`src/rtl/big_merge_arb.sv`:
```
// Round-robin merge of N_IN valid/ready producers into one registered output slot.
// Define BIG_MERGE_ARB_STATS_EN to add saturating per-input grant counters (grant_cnt).
module big_merge_arb #(
    parameter int WIDTH = 11,
    parameter int N_IN  = 5,
    parameter int SRC_W = 3
) (
    input  logic                  clk,
    input  logic                  reset,
    input  logic [N_IN-1:0]       in_valid,
    input  logic [N_IN*WIDTH-1:0] in_data,
    output logic [N_IN-1:0]       in_ready,
    output logic                  out_valid,
    output logic [WIDTH-1:0]      out_data,
    output logic [SRC_W-1:0]      out_src,
    input  logic                  out_ready
`ifdef BIG_MERGE_ARB_STATS_EN
    ,
    output logic [N_IN*16-1:0]    grant_cnt
`endif
);

    logic             valid_q, valid_d;
    logic [WIDTH-1:0] data_q, data_d;
    logic [SRC_W-1:0] src_q, src_d;
    logic [SRC_W-1:0] rr_q, rr_d;
    logic             accept;
    logic             win_found;
    logic [SRC_W-1:0] win_idx;
    logic             grant;

    assign accept = !valid_q || out_ready;
    assign grant  = accept && win_found && !reset;

    // Search from rr_q upward, wrapping, and take the first valid input.
    always_comb begin
        win_found = 1'b0;
        win_idx   = '0;
        for (int k = 0; k < N_IN; k++) begin
            int idx;
            idx = int'(rr_q) + k;
            if (idx >= N_IN) idx = idx - N_IN;
            if (!win_found && in_valid[idx]) begin
                win_found = 1'b1;
                win_idx   = SRC_W'(idx);
            end
        end
    end

    always_comb begin
        in_ready = '0;
        if (grant) in_ready = N_IN'(1) << win_idx;
    end

    always_comb begin
        valid_d = valid_q;
        data_d  = data_q;
        src_d   = src_q;
        rr_d    = rr_q;
        if (accept) begin
            if (win_found) begin
                valid_d = 1'b1;
                data_d  = in_data[int'(win_idx)*WIDTH +: WIDTH];
                src_d   = win_idx;
                rr_d    = (win_idx == SRC_W'(N_IN-1)) ? '0 : win_idx + 1'b1;
            end else begin
                valid_d = 1'b0;
            end
        end
    end

    always_ff @(posedge clk or posedge reset) begin
        if (reset) begin
            valid_q <= 1'b0;
            data_q  <= '0;
            src_q   <= '0;
            rr_q    <= '0;
        end else begin
            valid_q <= valid_d;
            data_q  <= data_d;
            src_q   <= src_d;
            rr_q    <= rr_d;
        end
    end

    assign out_valid = valid_q;
    assign out_data  = data_q;
    assign out_src   = src_q;

`ifdef BIG_MERGE_ARB_STATS_EN
    logic [15:0] cnt_q [N_IN];

    always_ff @(posedge clk or posedge reset) begin
        if (reset) begin
            for (int i = 0; i < N_IN; i++) cnt_q[i] <= '0;
        end else begin
            for (int i = 0; i < N_IN; i++) begin
                if (in_valid[i] && in_ready[i] && cnt_q[i] != 16'hFFFF)
                    cnt_q[i] <= cnt_q[i] + 16'd1;
            end
        end
    end

    for (genvar g = 0; g < N_IN; g++) begin : g_cnt
        assign grant_cnt[g*16 +: 16] = cnt_q[g];
    end
`endif

endmodule
```
`config.mk`:
```
export PLATFORM = asap7
export DESIGN_NAME = big_merge_arb
export DESIGN_NICKNAME = d
export VERILOG_FILES = /design/src/rtl/big_merge_arb.sv
export SDC_FILE = /design/constraint.sdc
export NUM_CORES = 1
export LEC_CHECK = 0
export ABC_AREA = 1
export ABC_CLOCK_PERIOD_IN_PS = 315
export BUFFER_PORTS_ARGS = -buffer_cell BUFx4_ASAP7_75t_R
export CORE_UTILIZATION = 30
export CORNER = BC
export CTS_BUF_LIST = BUFx8_ASAP7_75t_R
export DETAILED_ROUTE_END_ITERATION = 8
export GPL_TIMING_DRIVEN = 0
export PLACE_DENSITY = 0.63
export RECOVER_POWER = 100
export SLEW_MARGIN = 20
export SYNTH_ARGS = -nofsm -noshare
export SYNTH_HDL_FRONTEND = slang
export SYNTH_SLANG_ARGS = --single-unit
```
`constraint.sdc`:
```
# times in ps, capacitances in fF
create_clock -name clk -period 315 [get_ports clk]
set_input_delay 15.75 -clock clk [delete_from_list [all_inputs] [get_ports clk]]
set_output_delay 15.75 -clock clk [all_outputs]
set_load 1 [all_outputs]
```
`asap7_excerpts/config.mk`:
```
# Excerpt of asap7/config.mk
# A value set with ?= is a default, which the design's own settings replace.
export DONT_USE_CELLS          = *x1p*_ASAP7* *xp*_ASAP7*
export DONT_USE_CELLS          += SDF* ICG*
export PLACE_DENSITY ?= 0.60
export MIN_ROUTING_LAYER       ?= M2
export MIN_CLK_ROUTING_LAYER   ?= M4
export MAX_ROUTING_LAYER       ?= M7
```
`asap7_excerpts/tech.lef`:
```
# Excerpt of asap7/lef/asap7_tech_1x_201209.lef
LAYER M2
  TYPE ROUTING ;
  DIRECTION HORIZONTAL ;
  WIDTH 0.018 ;
  PITCH 0.045 0.036 ;
END M2
LAYER M3
  TYPE ROUTING ;
  DIRECTION VERTICAL ;
  PITCH 0.036 ;
  WIDTH 0.018 ;
END M3
LAYER M4
  TYPE ROUTING ;
  DIRECTION HORIZONTAL ;
  PITCH 0.048 ;
  WIDTH 0.024 ;
END M4
LAYER M5
  TYPE ROUTING ;
  DIRECTION VERTICAL ;
  PITCH 0.048 ;
  WIDTH 0.024 ;
END M5
LAYER M6
  TYPE ROUTING ;
  DIRECTION HORIZONTAL ;
  PITCH 0.064 ;
  WIDTH 0.032 ;
END M6
LAYER M7
  TYPE ROUTING ;
  DIRECTION VERTICAL ;
  PITCH 0.064 ;
  WIDTH 0.032 ;
  TYPE ROUTING ;
  DIRECTION VERTICAL ;
END M7
# Excerpt of asap7/lef/asap7sc7p5t_28_R_1x_220121a.lef
SITE asap7sc7p5t
  CLASS CORE ;
  SIZE 0.054 BY 0.270 ;
END asap7sc7p5t
```
`asap7_excerpts/setRC.tcl`:
```
# Excerpt of asap7/setRC.tcl
# Resistance in kohm and capacitance in fF, per um of wire. Final timing uses extracted values instead.
set_layer_rc -layer M2 -resistance 4.62311E-02 -capacitance 1.84542E-01
set_layer_rc -layer M3 -resistance 3.63251E-02 -capacitance 1.53955E-01
set_layer_rc -layer M4 -resistance 2.03083E-02 -capacitance 1.89434E-01
set_layer_rc -layer M5 -resistance 1.93005E-02 -capacitance 1.71593E-01
set_layer_rc -layer M6 -resistance 1.18619E-02 -capacitance 1.76146E-01
set_layer_rc -layer M7 -resistance 1.25311E-02 -capacitance 1.47030E-01
set_wire_rc -signal -resistance 3.23151E-02 -capacitance 1.73323E-01
set_wire_rc -clock -resistance 5.13971E-02 -capacitance 1.44549E-01
```
`asap7_excerpts/cells.lib`:
```
/* An excerpt, not the whole library; the values are those that the flow read. It holds, for a
   selection of cell families, the type with the most instances after synthesis of the first run. It
   also covers part of the worst setup path after synthesis of the first run. Delay tables are given
   for some arcs of that path, cut to the rows and columns near its slews and loads. All files have
   the units and conditions of the first. Other cells, attributes and tables are omitted. */
/* asap7/lib/NLDM/asap7sc7p5t_AO_RVT_FF_nldm_211120.lib.gz */
library (asap7sc7p5t_AO_RVT_FF_nldm_211120) {
  delay_model : table_lookup;
  capacitive_load_unit (1,ff);
  leakage_power_unit : "1pW";
  time_unit : "1ps";
  voltage_unit : "1V";
  nom_temperature : 0;
  nom_voltage : 0.77;
  operating_conditions (PVT_0P77V_0C) {
    process : 1;
    temperature : 0;
    voltage : 0.77;
  }
  lu_table_template (delay_template_7x7_x1) {
    variable_1 : input_net_transition;
    variable_2 : total_output_net_capacitance;
  }
  cell (AOI21x1_ASAP7_75t_R) {
    area : 0.11664;
    leakage_power () {
      value : 80.7926;
    }
    pin (Y) {
      direction : output;
      function : "(!A1 * !B) + (!A2 * !B)";
      timing () {
        related_pin : "A2";
        timing_sense : negative_unate;
        timing_type : combinational;
        cell_rise (delay_template_7x7_x1) {
          index_1 ("5, 10, 20");
          index_2 ("2.88, 5.76");
          values ( \
            "13.1391, 20.4504", \
            "14.3608, 21.6687", \
            "16.7629, 24.143" \
          );
        }
      }
    }
    pin (A1) {
      direction : input;
      capacitance : 1.23979;
    }
    pin (A2) {
      direction : input;
      capacitance : 1.08977;
    }
    pin (B) {
      direction : input;
      capacitance : 1.24162;
    }
  }
}
/* asap7/lib/NLDM/asap7sc7p5t_INVBUF_RVT_FF_nldm_220122.lib.gz */
library (asap7sc7p5t_INVBUF_RVT_FF_nldm_211120) {
  lu_table_template (delay_template_7x7_x1) {
    variable_1 : input_net_transition;
    variable_2 : total_output_net_capacitance;
  }
  cell (INVx4_ASAP7_75t_R) {
    area : 0.08748;
    pin (Y) {
      direction : output;
      function : "!A";
      timing () {
        related_pin : "A";
        timing_sense : negative_unate;
        timing_type : combinational;
        cell_rise (delay_template_7x7_x1) {
          index_1 ("20, 40");
          index_2 ("2.88, 5.76");
          values ( \
            "8.36715, 11.3592", \
            "11.0882, 15.041" \
          );
        }
      }
    }
    pin (A) {
      direction : input;
      capacitance : 2.5933;
    }
  }
}
/* asap7/lib/NLDM/asap7sc7p5t_OA_RVT_FF_nldm_211120.lib.gz */
library (asap7sc7p5t_OA_RVT_FF_nldm_211120) {
  lu_table_template (delay_template_7x7_x1) {
    variable_1 : input_net_transition;
    variable_2 : total_output_net_capacitance;
  }
  cell (OAI21x1_ASAP7_75t_R) {
    area : 0.11664;
    leakage_power () {
      value : 91.5746;
    }
    pin (Y) {
      direction : output;
      function : "(!A1 * !A2) + (!B)";
      timing () {
        related_pin : "A1";
        timing_sense : negative_unate;
        timing_type : combinational;
        cell_rise (delay_template_7x7_x1) {
          index_1 ("5, 10, 20");
          index_2 ("2.88, 5.76, 11.52");
          values ( \
            "13.247, 20.5936, 35.1885", \
            "14.7337, 22.0504, 36.7651", \
            "17.9575, 25.3339, 39.8842" \
          );
        }
      }
    }
    pin (A1) {
      direction : input;
      capacitance : 1.23921;
    }
    pin (A2) {
      direction : input;
      capacitance : 1.07892;
    }
    pin (B) {
      direction : input;
      capacitance : 1.37889;
    }
  }
}
/* asap7/lib/NLDM/asap7sc7p5t_SIMPLE_RVT_FF_nldm_211120.lib.gz */
library (asap7sc7p5t_SIMPLE_RVT_FF_nldm_250407) {
  lu_table_template (delay_template_7x7) {
    variable_1 : input_net_transition;
    variable_2 : total_output_net_capacitance;
  }
  cell (NAND2x1_ASAP7_75t_R) {
    area : 0.08748;
    cell_leakage_power : 73.0228;
    leakage_power () {
      value : 73.0228;
    }
    pin (Y) {
      direction : output;
      function : "(!A) + (!B)";
      timing () {
        related_pin : "B";
        timing_sense : negative_unate;
        timing_type : combinational;
        cell_rise (delay_template_7x7) {
          index_1 ("5, 10, 20");
          index_2 ("0.72, 1.44");
          values ( \
            "6.22961, 8.31209", \
            "7.80387, 9.91639", \
            "10.0462, 12.84" \
          );
        }
      }
    }
    pin (A) {
      direction : input;
      capacitance : 1.07898;
    }
    pin (B) {
      direction : input;
      capacitance : 1.08055;
    }
  }
  cell (NOR2x1_ASAP7_75t_R) {
    area : 0.08748;
    pin (Y) {
      direction : output;
      function : "(!A * !B)";
      timing () {
        related_pin : "B";
        timing_sense : negative_unate;
        timing_type : combinational;
        cell_rise (delay_template_7x7) {
          index_1 ("20, 40");
          index_2 ("0.72, 1.44");
          values ( \
            "9.11875, 11.9025", \
            "11.4874, 15.1058" \
          );
        }
      }
    }
    pin (A) {
      direction : input;
      capacitance : 1.08944;
    }
    pin (B) {
      direction : input;
      capacitance : 1.10419;
    }
  }
}
/* asap7/lib/NLDM/asap7sc7p5t_SEQ_RVT_FF_nldm_220123.lib */
library (asap7sc7p5t_SEQ_RVT_FF_nldm_220123) {
  lu_table_template (delay_template_7x7) {
    variable_1 : input_net_transition;
    variable_2 : total_output_net_capacitance;
  }
  cell (DFFASRHQNx1_ASAP7_75t_R) {
    area : 0.37908;
    pin (QN) {
      direction : output;
      function : "IQN";
      timing () {
        related_pin : "CLK";
        timing_sense : non_unate;
        timing_type : rising_edge;
        cell_fall (delay_template_7x7) {
          index_1 ("5, 10, 20");
          index_2 ("0.72, 1.44, 2.88");
          values ( \
            "36.5224, 40.4407, 46.7566", \
            "38.0546, 41.9779, 48.2945", \
            "40.8568, 44.7739, 51.0991" \
          );
        }
      }
    }
    pin (CLK) {
      direction : input;
      capacitance : 0.503152;
    }
    pin (D) {
      direction : input;
      capacitance : 0.623429;
    }
    pin (RESETN) {
      direction : input;
      capacitance : 0.802909;
    }
    pin (SETN) {
      direction : input;
      capacitance : 1.16446;
    }
    ff (IQN,IQNN) {
      clear : "!SETN";
      clocked_on : "CLK";
      next_state : "!D";
      preset : "!RESETN";
    }
  }
}
```
Word level (Yosys, flattened, before mapping):

Cells that the tools add are included.

* word-level logic and storage cells: 75
* bits in registers: 18
* bits of input ports: 63
* output and inout bits: 20

* multiplexer cells: 33
* add/sub/neg operators: 10
* reduce and logical (&&, ||, !) cells: 14
* shifts and indexed selects: 2
* equality and inequality tests: 1
* multipliers: 1
* order comparisons: 10

Operators with widths (count)
* 32-bit by 5-bit less-than comparator with 1-bit output, second input constant: 5
* 32-bit two-way mux: 5
* 55-bit by 8-bit variable part select with 11-bit output: 1
* 4-bit by 3-bit subtractor with 5-bit output, second input constant: 4
* 3-bit two-way mux: 6
* 4-bit by 3-bit greater-or-equal comparator with 1-bit output, second input constant: 4
* 1-bit two-way mux: 16
* 1-bit binary-select mux with 3-bit select: 5
* 3-bit by 2-bit adder with 4-bit output, second input constant: 2
* 3-bit by 4-bit multiplier with 7-bit output, second input constant: 1
* 1-bit logical AND: 6
* 1-bit zero test: 6
* 5-bit two-way mux: 1
* 1-bit by 3-bit << shifter with 5-bit output, first input constant: 1
* 3-bit by 1-bit adder with 4-bit output, second input constant: 1
* 3-bit by 3-bit adder with 4-bit output, second input constant: 1
* 3-bit by 3-bit subtractor with 4-bit output, second input constant: 1
* 3-bit by 1-bit adder with 3-bit output, second input constant: 1
* 3-bit equality test, second input constant: 1
* 3-bit greater-or-equal comparator, second input constant: 1
* 2-bit AND reduction: 1
* 1-bit logical OR: 1

Depth between registers and ports, before layout:

Gate-level depths: netlist of the first run.

* word-level depth: 21
* gate-level depth with buffers: 20
* mapped depth without buffers: 18

Worst setup path after synthesis of the first run:

OpenSTA, ideal clock, no wires.

* path kind: reg2reg
* start: reg rr_q[2]
* end: reg data_q[8] (netlist: out_data[8])
* stages on the path, launching flop included: 20
* library setup time: 15.0 ps
* arrival time: 289.0 ps
* data required time: 300.0 ps
* clock period less this slack: 304.0 ps
* path slack: 11.0 ps
* path buffers: 2
* cells stage by stage: DFFASRHQNx1 > BUFx6f > OAI21x1 > NAND2x2 > INVx4 > NAND2x2 > NAND2x2 > NAND2x1 > AOI21x1 > NAND2x2 > NOR2x1 > NAND2x1 > NAND2x1 > NOR2x1 > NAND2x2 > INVx4 > BUFx6f > AOI21x1 > OAI21x1 > NAND2x1

* cells in the longest elaborated chain, start to end: 20
* elaborated cells on any way between the ends: 55
* classes of those cells: add/sub: 9; mul: 1; order compare: 5; shift: 1; mux: 30; reduce/logical: 9

Ends and longest elaborated chain
* start: declaration: line 26 `logic [SRC_W-1:0] rr_q, rr_d;`
* start signal: assignment: line 82 `rr_q <= rr_d;`
* parallel branches: the longest is 20 deep, another holds 4-bit by 3-bit subtractor with 5-bit output
* end signal: assignment: line 80 `data_q <= data_d;`
* end: declaration: line 24 `logic [WIDTH-1:0] data_q, data_d;`

Parallel ways; which one is timed is not known. The select of a mux whose other input is x is not followed.
A chain may end at the register's enable or synchronous reset.

Worst setup path in the final report of the first run:

* start: reg rr_q[0]
* end: out in_ready[3]

* cells in the longest elaborated chain, start to end: 21
* elaborated cells on any way between the ends: 56
* classes of those cells: add/sub: 9; order compare: 5; shift: 1; mux: 31; reduce/logical: 10

Ends and longest elaborated chain
* parallel branches: the longest is 20 deep, another holds 4-bit by 3-bit subtractor with 5-bit output
* 5-bit two-way mux *: line 52 `if (grant) in_ready = N_IN'(1) << win_idx;`
* end: declaration: line 12 `output logic [N_IN-1:0] in_ready,`

Every way passes the cells marked *. The select of a mux whose other input is x is not followed.

The excerpt's cells in the synthesized netlist of the first run:

Instances and area
* OAI21x1: count 49, area 5.715 um^2
* AOI21x1: count 46, area 5.365 um^2
* NAND2x1: count 40, area 3.499 um^2
* NOR2x1: count 23, area 2.012 um^2
* DFFASRHQNx1: count 18, area 6.823 um^2
* INVx4: count 4, area 0.350 um^2
* other types (23): count 153, area 15.499 um^2
* total: count 333, area 39.264 um^2

Slew, load and delay along the worst setup path after synthesis of the first run:

OpenSTA, ideal clock, no wires.

* path kind: reg2reg
* clock arrival at the launching flip-flop: 0.0 ps

Arc by arc
* DFFASRHQNx1: timing arc CLK->QN, edges rise->fall, input slew 0.0 ps, fanout 1, load 1.33 fF, arc delay 38.3 ps, arrival at the output 38.3 ps
* BUFx6f: timing arc A->Y, edges fall->fall, input slew 18.3 ps, fanout 9, load 10.42 fF, arc delay 19.8 ps, arrival at the output 58.1 ps
* OAI21x1: timing arc A1->Y, edges fall->rise, input slew 12.5 ps, fanout 3, load 5.05 fF, arc delay 21.1 ps, arrival at the output 79.1 ps
* NAND2x2: timing arc B->Y, edges rise->fall, input slew 35.0 ps, fanout 4, load 5.85 fF, arc delay 16.8 ps, arrival at the output 95.9 ps
* INVx4: timing arc A->Y, edges fall->rise, input slew 22.3 ps, fanout 4, load 5.62 fF, arc delay 11.6 ps, arrival at the output 107.5 ps
* NAND2x2: timing arc B->Y, edges rise->fall, input slew 14.1 ps, fanout 1, load 2.04 fF, arc delay 7.7 ps, arrival at the output 115.3 ps
* NAND2x2: timing arc A->Y, edges fall->rise, input slew 9.9 ps, fanout 2, load 2.46 fF, arc delay 10.7 ps, arrival at the output 126.0 ps
* NAND2x1: timing arc A->Y, edges rise->fall, input slew 13.0 ps, fanout 1, load 1.09 fF, arc delay 7.8 ps, arrival at the output 133.8 ps
* AOI21x1: timing arc A2->Y, edges fall->rise, input slew 9.4 ps, fanout 3, load 4.38 fF, arc delay 18.0 ps, arrival at the output 151.8 ps
* NAND2x2: timing arc B->Y, edges rise->fall, input slew 32.7 ps, fanout 4, load 6.52 fF, arc delay 17.2 ps, arrival at the output 169.1 ps
* NOR2x1: timing arc B->Y, edges fall->rise, input slew 23.2 ps, fanout 1, load 1.08 fF, arc delay 10.9 ps, arrival at the output 180.0 ps
* NAND2x1: timing arc B->Y, edges rise->fall, input slew 14.1 ps, fanout 1, load 1.08 fF, arc delay 7.8 ps, arrival at the output 187.8 ps
* NAND2x1: timing arc B->Y, edges fall->rise, input slew 9.8 ps, fanout 1, load 1.10 fF, arc delay 8.9 ps, arrival at the output 196.7 ps
* NOR2x1: timing arc B->Y, edges rise->fall, input slew 12.2 ps, fanout 1, load 2.22 fF, arc delay 11.6 ps, arrival at the output 208.2 ps
* NAND2x2: timing arc B->Y, edges fall->rise, input slew 16.4 ps, fanout 9, load 11.94 fF, arc delay 24.6 ps, arrival at the output 232.8 ps
* INVx4: timing arc A->Y, edges rise->fall, input slew 41.8 ps, fanout 3, load 3.81 fF, arc delay 10.3 ps, arrival at the output 243.1 ps
* BUFx6f: timing arc A->Y, edges fall->fall, input slew 13.1 ps, fanout 10, load 11.76 fF, arc delay 18.8 ps, arrival at the output 261.9 ps
* AOI21x1: timing arc B->Y, edges fall->rise, input slew 13.5 ps, fanout 1, load 1.08 fF, arc delay 10.9 ps, arrival at the output 272.8 ps
* OAI21x1: timing arc A2->Y, edges rise->fall, input slew 13.4 ps, fanout 1, load 1.08 fF, arc delay 8.3 ps, arrival at the output 281.1 ps
* NAND2x1: timing arc B->Y, edges fall->rise, input slew 11.9 ps, fanout 1, load 0.62 fF, arc delay 7.9 ps, arrival at the output 289.0 ps

* arrival time: 289.0 ps
* data required time: 300.0 ps
* path slack: 11.0 ps

==> results of run 1 <==
==> cells by family after synthesis <==
family | share of synthesized area
other | 0.00111
DFF | 0.174
buffers and inverters | 0.105
xor gates and xnor gates | 0.00408
AOI/OAI and AO/OA | 0.328
and+or+nand+nor | 0.388
==> stage by stage <==
step,util,setup TNS [ps],worst slack [ps]
CTS,0.440,-200,-28.7
global placement,0.393,-258,-28.6
floorplan,-,0,11.0
global route,0.447,-427,-36.3
finish,0.447,-245,-24.8
detailed placement,0.393,-293,-30.6
==> per-layer routing <==
layer,share of wire,track usage
M2,0.38,0.158
M3,0.49,0.145
M4,0.071,0.0115
M5,0.054,0.0267
M6,0,0
M7,0,0
==> synth_stat cells <==
cell         count
AND3x1           5
OAI21x1         49
NAND2x1         40
BUFx4f           4
OA21x2           6
AND2x2          22
BUFx6f           6
AOI22x1          1
AOI221x1         1
TIEHIx1          1
AND4x1           1
NOR3x1           1
INVx1           39
INVx2            3
BUFx2            5
NAND2x2          7
NOR2x1          23
NOR3x2           1
BUFx3            2
AO21x1           8
NAND3x1         30
INVx4            4
AO22x1           1
DFFASRHQNx1     18
AND2x4           2
XOR2x2           1
AOI21x1         46
NOR2x2           3
OR2x2            3
==> layout make-up <==
type                    instances  share of cell area
plain buffers                  16              0.0394
tie cells                      18              0.0136
well taps                      84              0.0424
repair buffers                131               0.227
flip-flops and latches         18               0.118
clock buffers                   4              0.0121
multi-input cells             252               0.507
inverters                      46              0.0406
==> critical path: stages, from the launching register on <==
cell	delay, ps
DFFASRHQNx1	43
BUFx6f	20
BUFx6f	14
NAND2x2	7
NAND2x1	17
AOI21x1	13
NAND2x2	12
NAND2x1	8
AOI21x1	18
NAND2x2	16
BUFx6f	17
NOR2x1	8
NAND3x1	11
NAND2x2	15
NOR2x2	15
NOR2x1	13
AND3x1	21
BUFx4f	14
==> cell usage in the layout, fill, tap and decap left out <==
| cell | count |
|---|---|
| AOI221x1 | 1 |
| INVx6 | 2 |
| NAND3x1 | 30 |
| INVx2 | 4 |
| AO22x1 | 1 |
| AO21x2 | 1 |
| INVx1 | 37 |
| AO21x1 | 7 |
| INVx4 | 3 |
| NOR3x1 | 1 |
| AND4x1 | 1 |
| TIEHIx1 | 18 |
| OA21x2 | 6 |
| AOI22x1 | 1 |
| AOI21x1 | 46 |
| OAI21x1 | 49 |
| NOR2x1 | 18 |
| BUFx8 | 4 |
| BUFx3 | 44 |
| BUFx6f | 16 |
| NOR2x2 | 8 |
| OR2x2 | 3 |
| AND2x4 | 5 |
| BUFx4 | 77 |
| AND3x1 | 5 |
| DFFASRHQNx1 | 18 |
| NAND2x2 | 13 |
| NOR3x2 | 1 |
| BUFx4f | 5 |
| XOR2x1 | 1 |
| NAND2x1 | 34 |
| BUFx2 | 3 |
| XOR2x2 | 1 |
| AND2x2 | 19 |
| BUFx12f | 2 |
==> how the worst min path moves through the flow <==
stage | start | endpoint
6_report | in_data[44] | out_data[0]
5_1_grt | in_data[44] | out_data[0]
4_1_cts | in_data[44] | out_data[0]
3_5_place_dp | in_data[46] | out_data[2]
3_3_place_gp | in_data[47] | out_data[3]
2_1_floorplan | in_data[44] | out_data[0]
==> state kept, by name, indices dropped and copies added (netlist names) <==
| signal | flops |
|---|---|
| out_src | 3 |
| out_data | 11 |
| out_valid | 1 |
| rr_q | 3 |
==> what timing repair did <==
action                                  in CTS  in global routing
hold buffers                                 3                  0
setup buffers                               34                 12
resized for setup                           48                  2
pin swaps                                   34                 17
endpoints found under the hold margin        3                  0
cloned                                       2                  0
endpoints found under the setup margin      19                 18
==> flow_metrics.env, run 1 <==
export IMPL_outcome="finished, violations left"
export IMPL_failed_checks="negative hold slack, negative setup slack"
export IMPL_grt_pass1_vias=3450
export IMPL_wl_per_cell_um=1.80
export IMPL_cts_buffers=3
export IMPL_setup_viol=17
export IMPL_clockBufferDepth=2
export IMPL_die_x_um=13.4
export IMPL_dp_hpwl_um=824
export IMPL_rsz0062_at_grt="yes"
export IMPL_dp_cells=516
export IMPL_die_h_um=13.4
export IMPL_reg2reg_from="rr_q[0]"
export IMPL_synth_top_area_frac=0.174
export IMPL_syn_avg_cell_area_um2=0.118
export IMPL_cp_required_ps=299
export IMPL_layout_setup_ws_ps=-24.8
export IMPL_ff2ff_path_depth=20
export IMPL_start_util=0.304
export IMPL_ys_top_cells_by_area="DFFASRHQNx1 17%, OAI21x1 15%, AOI21x1 14%"
export IMPL_row_count=42
export IMPL_dpl_instance_area_um2=50.8
export IMPL_design_area_um2=57.8
export IMPL_layout_area_seq_um2=6.82
export IMPL_htree_levels=1
export IMPL_synthToLayoutAreaGrowth_pct=47.1
export IMPL_clock_sinks=18
export IMPL_multi_input_area_um2=29.3
export IMPL_max_freq_mhz=2940
export IMPL_antenna_left=0
export IMPL_final_cells=569
export IMPL_io_pins=83
export IMPL_grt_usage=0.0705
export IMPL_via_per_inst=6.05
export IMPL_min_period_ps=340
export IMPL_io_buffers=82
export IMPL_wl_m3_um=504
export IMPL_finalHoldWorstSlack_ps=-0.0791
export IMPL_synth_seq_cells=18
export IMPL_critPathLaunchType="flop"
export IMPL_yosys_warnings=1
export IMPL_min_path_type="primary input to flop"
export IMPL_holdPathStages=3
export IMPL_drtIter0Drc=67
export IMPL_drive_above_1_share=0.447
export IMPL_firstDrtPassIters=2
export IMPL_timing_slew_headroom=0.600
export IMPL_synth_cell_type_count=29
export IMPL_drv_cap=0
export IMPL_vias=3441
export IMPL_cts_root_buf="BUFx8"
export IMPL_critical_path_endpoint_type="primary output"
export IMPL_drc=0
export IMPL_r2r_slack_ps=-15
export IMPL_clk_pin_slew_ps=11
export IMPL_wl_m4_um=73
export IMPL_cts_tree="done"
export IMPL_place_congestion=0.544
export IMPL_clk_latency_ps=34
export IMPL_hold_viol=1
export IMPL_drt_m2_wl_um=392
export IMPL_synth_top_cell_by_area="DFFASRHQNx1"
export IMPL_nets=549
export IMPL_fin_crit_sh=1.08
export IMPL_cp_data_arrival_time_ps=324
export IMPL_setup_worst_path_class="flop to primary output"
export IMPL_syn_area_um2=39.3
export IMPL_tightest_slew_ps=128
export IMPL_wirelength_mm=1.03
export IMPL_ys_seq_area_frac=0.174
export IMPL_core_um2=129
export IMPL_netlist_instances=333
export IMPL_crit_start="rr_q[0]"
export IMPL_grt_overflow=0
export IMPL_grt_pass1_wl_mm=1.63
export IMPL_skew_ps=0.593
export IMPL_n_fill_cell=693
export IMPL_slew_viol_final=0
export IMPL_die_area_um2=181
export IMPL_path_max_fanout=8
export IMPL_rr_endpoint="out_data[4]"
export IMPL_grt_max_degree=21
export IMPL_cp_endpoint="in_ready[3]"
export IMPL_diodes=0
Power of run 1 is left out: the tool's default activity adds up to more than one toggle a clock period on the data nets, which glitch-free logic cannot reach.
==> inputs of run 2 (changes only) <==
--- a/config.mk
+++ b/config.mk
@@ -10,3 +10,3 @@
 export BUFFER_PORTS_ARGS = -buffer_cell BUFx4_ASAP7_75t_R
-export CORE_UTILIZATION = 30
+export CORE_UTILIZATION = 55
 export CORNER = BC
@@ -15,3 +15,3 @@
 export GPL_TIMING_DRIVEN = 0
-export PLACE_DENSITY = 0.63
+export PLACE_DENSITY = 0.94
 export RECOVER_POWER = 100
--- a/constraint.sdc
+++ b/constraint.sdc
@@ -4,2 +4,2 @@
 set_output_delay 15.75 -clock clk [all_outputs]
-set_load 1 [all_outputs]
+set_load 10 [all_outputs]
==> run 2 against run 1 <==
  * The flow finishes with violations (negative setup slack)
  * First-iteration DRC count rose by 25%
  * Cell count fell by 4.0%
  * Design area grew 0.28%
  * Worst setup slack got worse by 25 ps
  * Worst hold slack better by 0.49 ps
  * Sequential cell count unchanged
  * Core utilization grew 41 points
  * Via count rose by 9.4%
  * Sequential share of layout area barely moved
  * Non-clock buffer count rose by 2
  * Die area down 40%
  * Largest cell class unchanged
==> flow_metrics.env, run 2 (synthesized netlist as in run 1, its figures left out) <==
export IMPL_outcome="finished, violations left"
export IMPL_failed_checks="negative setup slack"
export IMPL_drc=0
export IMPL_clockBufferDepth=2
export IMPL_die_area_um2=109
export IMPL_grt_pass1_vias=3643
export IMPL_fin_crit_sh=1.16
export IMPL_io_buffers=82
export IMPL_place_congestion=0.561
export IMPL_wl_per_cell_um=2.18
export IMPL_grt_max_degree=21
export IMPL_timing_slew_headroom=0.631
export IMPL_crit_top_cell="NAND2x1"
export IMPL_skew_ps=1.33
export IMPL_critPathLaunchType="flop"
export IMPL_grt_usage=0.124
export IMPL_via_per_inst=6.89
export IMPL_grt_overflow=0
export IMPL_tightest_slew_ps=118
export IMPL_layout_setup_ws_ps=-49.6
export IMPL_dp_cells=492
export IMPL_vias=3763
export IMPL_fin_setup_tns_ps=-521
export IMPL_firstDrtPassIters=3
export IMPL_drv_cap=0
export IMPL_grt_pass1_wl_mm=1.75
export IMPL_die_x_um=10.4
export IMPL_dp_slack_ps=-33.8
export IMPL_cts_root_buf="BUFx8"
export IMPL_min_period_ps=365
export IMPL_cp_slowest_cell="DFFASRHQNx1"
export IMPL_cp_data_arrival_time_ps=349
export IMPL_mostFrequentLayoutCells="62 x BUFx4, 49 x OAI21x1, 46 x AOI21x1"
export IMPL_row_count=30
export IMPL_final_cells=546
export IMPL_path_cells="BUFx6f, INVx6, NAND2x2, NAND2x2, BUFx3, AOI21x1, NAND2x1, NAND2x1, AOI21x1, NAND2x2, NOR3x2, NAND2x1, NAND2x1, BUFx6f, NOR2x2, AND4x2, BUFx6f"
export IMPL_clock_sinks=18
export IMPL_drtIter0Drc=84
export IMPL_setup_worst_path_class="flop to primary output"
export IMPL_critical_path_endpoint_type="primary output"
export IMPL_dp_hpwl_um=772
export IMPL_min_path_type="primary input to flop"
export IMPL_final_common_cell="BUFx4"
export IMPL_io_pins=83
export IMPL_nets=551
export IMPL_setup_viol=19
export IMPL_htree_levels=1
export IMPL_start_util=0.579
export IMPL_die_h_um=10.4
export IMPL_synthToLayoutAreaGrowth_pct=47.5
export IMPL_cp_required_ps=299
export IMPL_cts_buffers=3
export IMPL_wirelength_mm=1.19
export IMPL_clk_latency_ps=33
export IMPL_path_max_fanout=7
export IMPL_cts_tree="done"
export IMPL_rsz0062_at_grt="yes"
export IMPL_diodes=0
export IMPL_core_um2=67.8
export IMPL_largest_reg_flops=11
export IMPL_slew_viol_final=0
export IMPL_antenna_left=0
export IMPL_clk_pin_slew_ps=10
export IMPL_cpPeakStageDelay_ps=47
export IMPL_ctsHoldBuffers=0
export IMPL_post_route_util=0.854
export IMPL_hold_viol=0
export IMPL_max_freq_mhz=2740
export IMPL_drive_above_1_share=0.459
-- run 2: what timing repair did --
action                                  CTS  global route
gates cloned                              3             2
resized for setup                        52            27
setup buffers                            31            15
endpoints found under the setup margin   19            18
pin swaps                                22            29
-- run 2: critical path: cells and delay by family, from the launching register on --
kind / cells / cell delay [ps]
buffers and inverters: 5 / 81
AND/OR/NAND/NOR: 10 / 153
AO/OA/AOI/OAI: 2 / 24
flip-flops: 1 / 47
-- run 2: path summary, 6_finish.rpt --
kind                              from     endpoint  slack, ps  depth (start not counted)
max                            rr_q[0]  in_ready[0]        -50                         17
min                        in_data[52]  out_data[8]        0.4                          3
max reg2reg                    rr_q[0]  out_data[6]        -29                         21
min reg2reg                 out_src[0]   out_src[0]         48                          2
max in group asynchronous        reset  out_data[2]        278                          2
min in group asynchronous        reset   out_src[2]         17                          2
-- run 2: cell type report --
cell class                      instances  area [um^2]
Multi-Input combinational cell        252         29.5
Timing Repair Buffer                  132         13.4
Fill cell                             257         9.87
Sequential cell                        18         6.82
Buffer                                 17         2.80
Inverter                               46         2.33
Tap cell                               60         1.75
Tie cell                               18        0.787
Clock buffer                            3        0.525
-- run 2: routing by layer --
layer | wire length (um) | GRT usage | vias to the layer above
M1 | - | - | 1374
M3 | 641 | 0.282 | 301
M5 | 72 | 0.0500 | 0
M6 | 0 | 0 | 0
M2 | 376 | 0.253 | 2014
M4 | 102 | 0.0121 | 74
M7 | 0 | 0 | -
-- run 2: through the flow --
step                instance area, um^2  hold slack, ps
detailed placement                 50.2            36.2
global route                       57.9           0.322
finish                             57.9           0.413
global placement                   50.2            36.1
floorplan                          40.1            18.2
CTS                                55.6           0.802
Power of run 2 is left out for the same reason.
==> inputs of run 3 (changes only) <==
CORE_UTILIZATION = 30   (was 55)
PLACE_DENSITY = 0.63   (was 0.94)
==> run 3 against run 2 <==
  * The flow finishes with violations (negative hold slack, negative setup slack)
  * Sequential share of layout area fell by 0.20 points
  * Core utilization is 40 points lower
  * Clock skew shrank 0.15 ps
  * Largest cell class unchanged
  * Highest routed layer unchanged
==> flow_metrics.env, run 3 (synthesized netlist as in run 1, its figures left out) <==
export IMPL_outcome="finished, violations left"
export IMPL_failed_checks="negative hold slack, negative setup slack"
export IMPL_die_x_um=13.4
export IMPL_finalHoldWorstSlack_ps=-0.329
export IMPL_crit_top_cell="BUFx6f"
export IMPL_min_period_ps=356
export IMPL_tightest_slew_ps=130
export IMPL_rsz0062_at_grt="yes"
export IMPL_multi_input_area_um2=29.2
export IMPL_wl_per_cell_um=1.84
export IMPL_core_um2=129
export IMPL_grt_max_degree=21
export IMPL_drc=0
export IMPL_drv_cap=0
export IMPL_cp_data_arrival_time_ps=340
export IMPL_n_fill_cell=680
export IMPL_cpLargestDelayFamily="simple AND/OR/NAND/NOR gates"
export IMPL_cts_root_buf="BUFx8"
export IMPL_slew_viol_final=0
export IMPL_cp_required_ps=299
export IMPL_drt_m2_wl_um=398
export IMPL_io_buffers=82
export IMPL_layout_setup_ws_ps=-41.2
export IMPL_largest_reg_flops=11
export IMPL_setup_worst_path_class="flop to primary output"
export IMPL_antenna_left=0
export IMPL_critPathLaunchType="flop"
export IMPL_mostFrequentLayoutCells="62 x BUFx4, 49 x OAI21x1, 46 x AOI21x1"
export IMPL_wirelength_mm=1.05
export IMPL_grt_pass1_wl_mm=1.66
export IMPL_cts_tree="done"
export IMPL_htree_levels=1
export IMPL_post_route_util=0.456
export IMPL_wl_m3_um=537
export IMPL_wl_m4_um=91
export IMPL_critical_path_endpoint_type="primary output"
export IMPL_synthToLayoutAreaGrowth_pct=50.1
export IMPL_cp_slowest_cell="DFFASRHQNx1"
export IMPL_setup_viol=16
export IMPL_fin_setup_tns_ps=-370
export IMPL_fin_crit_sh=1.13
export IMPL_grt_pass1_vias=3316
export IMPL_firstDrtPassIters=4
export IMPL_clk_latency_ps=34
export IMPL_max_freq_mhz=2810
export IMPL_clock_sinks=18
export IMPL_die_h_um=13.4
export IMPL_clk_pin_slew_ps=12
export IMPL_final_common_cell="BUFx4"
export IMPL_row_count=42
export IMPL_skew_ps=1.18
export IMPL_timing_slew_headroom=0.595
export IMPL_min_path_type="primary input to flop"
export IMPL_dp_hpwl_um=805
export IMPL_place_congestion=0.545
export IMPL_die_area_um2=181
export IMPL_top_layer="M5"
export IMPL_diodes=0
export IMPL_drive_above_1_share=0.458
export IMPL_cts_buffers=3
export IMPL_path_max_fanout=5
export IMPL_worst_path_buf_inv=5
export IMPL_vias=3460
export IMPL_cpPeakStageDelay_ps=42
export IMPL_io_pins=83
export IMPL_grt_usage=0.0710
export IMPL_layout_area_seq_um2=6.82
export IMPL_hold_viol=2
export IMPL_drtIter0Drc=62
export IMPL_clockBufferDepth=2
export IMPL_grt_overflow=0
export IMPL_nets=553
export IMPL_via_per_inst=6.04
export IMPL_start_util=0.304
export IMPL_path_cells="BUFx6f, BUFx6f, XOR2x2, AND2x4, INVx1, OA21x2, OAI21x1, NOR3x2, NAND2x1, NAND2x1, BUFx6f, NOR2x2, AND4x2, BUFx6f"
run 3: changes by cell type in the layout (fill, tap and decap cells not counted), sizes merged:
cell,previous run,this run
BUF,152,155
run 3: metrics by stage:
| stage | hold WS, ps | cell area (um^2) | cells | setup WS (ps) |
|---|---|---|---|---|
| after CTS | 0.0543 | 57.0 | 556 | -40.9 |
| after detailed placement | 36.2 | 50.9 | 516 | -39.2 |
| after global placement | 36.2 | 50.9 | 516 | -38.0 |
| final | -0.329 | 58.9 | 573 | -41.2 |
| after floorplan | 18.2 | 40.1 | 350 | -3.80 |
| after global routing | 0.361 | 58.9 | 573 | -51.7 |
run 3: path summary, 6_finish.rpt:
| check | startpoint | end | slack, ps | depth (start not counted) |
|---|---|---|---|---|
| setup / recovery | rr_q[0] | in_ready[0] | -41 | 14 |
| max in group asynchronous | reset | out_data[9] | 275 | 2 |
| min in group asynchronous | reset | out_src[0] | 18 | 2 |
| hold reg to reg | out_src[2] | out_src[2] | 49 | 2 |
| hold / removal | in_data[48] | out_data[4] | -0.3 | 3 |
| setup reg to reg | rr_q[0] | out_data[1] | -23 | 18 |
run 3: final cells by class:
type	instances	area share
Multi-Input combinational cell	252	0.496
Timing Repair Buffer	134	0.234
Sequential cell	18	0.116
Buffer	17	0.0480
Tap cell	84	0.0416
Inverter	46	0.0391
Tie cell	18	0.0134
Clock buffer	4	0.0119
run 3: worst min-delay path, stage by stage:
cell	delay, ps
BUFx4	16
AOI21x1	7
NAND2x1	6
run 3: repair_timing:
| action | 4_1_cts | 5_1_grt |
|---|---|---|
| gates resized for setup | 62 | 20 |
| endpoints found under the hold margin | 3 | 3 |
| gates cloned | 3 | 2 |
| setup endpoints to repair | 19 | 19 |
| hold buffers | 3 | 3 |
| setup buffers | 30 | 16 |
| pin swaps | 24 | 21 |
run 3: per-layer routing:
layer  global-route usage  vias to the layer above
M1                      -                     1382
M2                  0.162                     1855
M3                  0.153                      189
M4                 0.0142                       34
M5                 0.0130                        0
M6                      0                        0
M7                      0                        -
Power of run 3 is left out for the same reason.
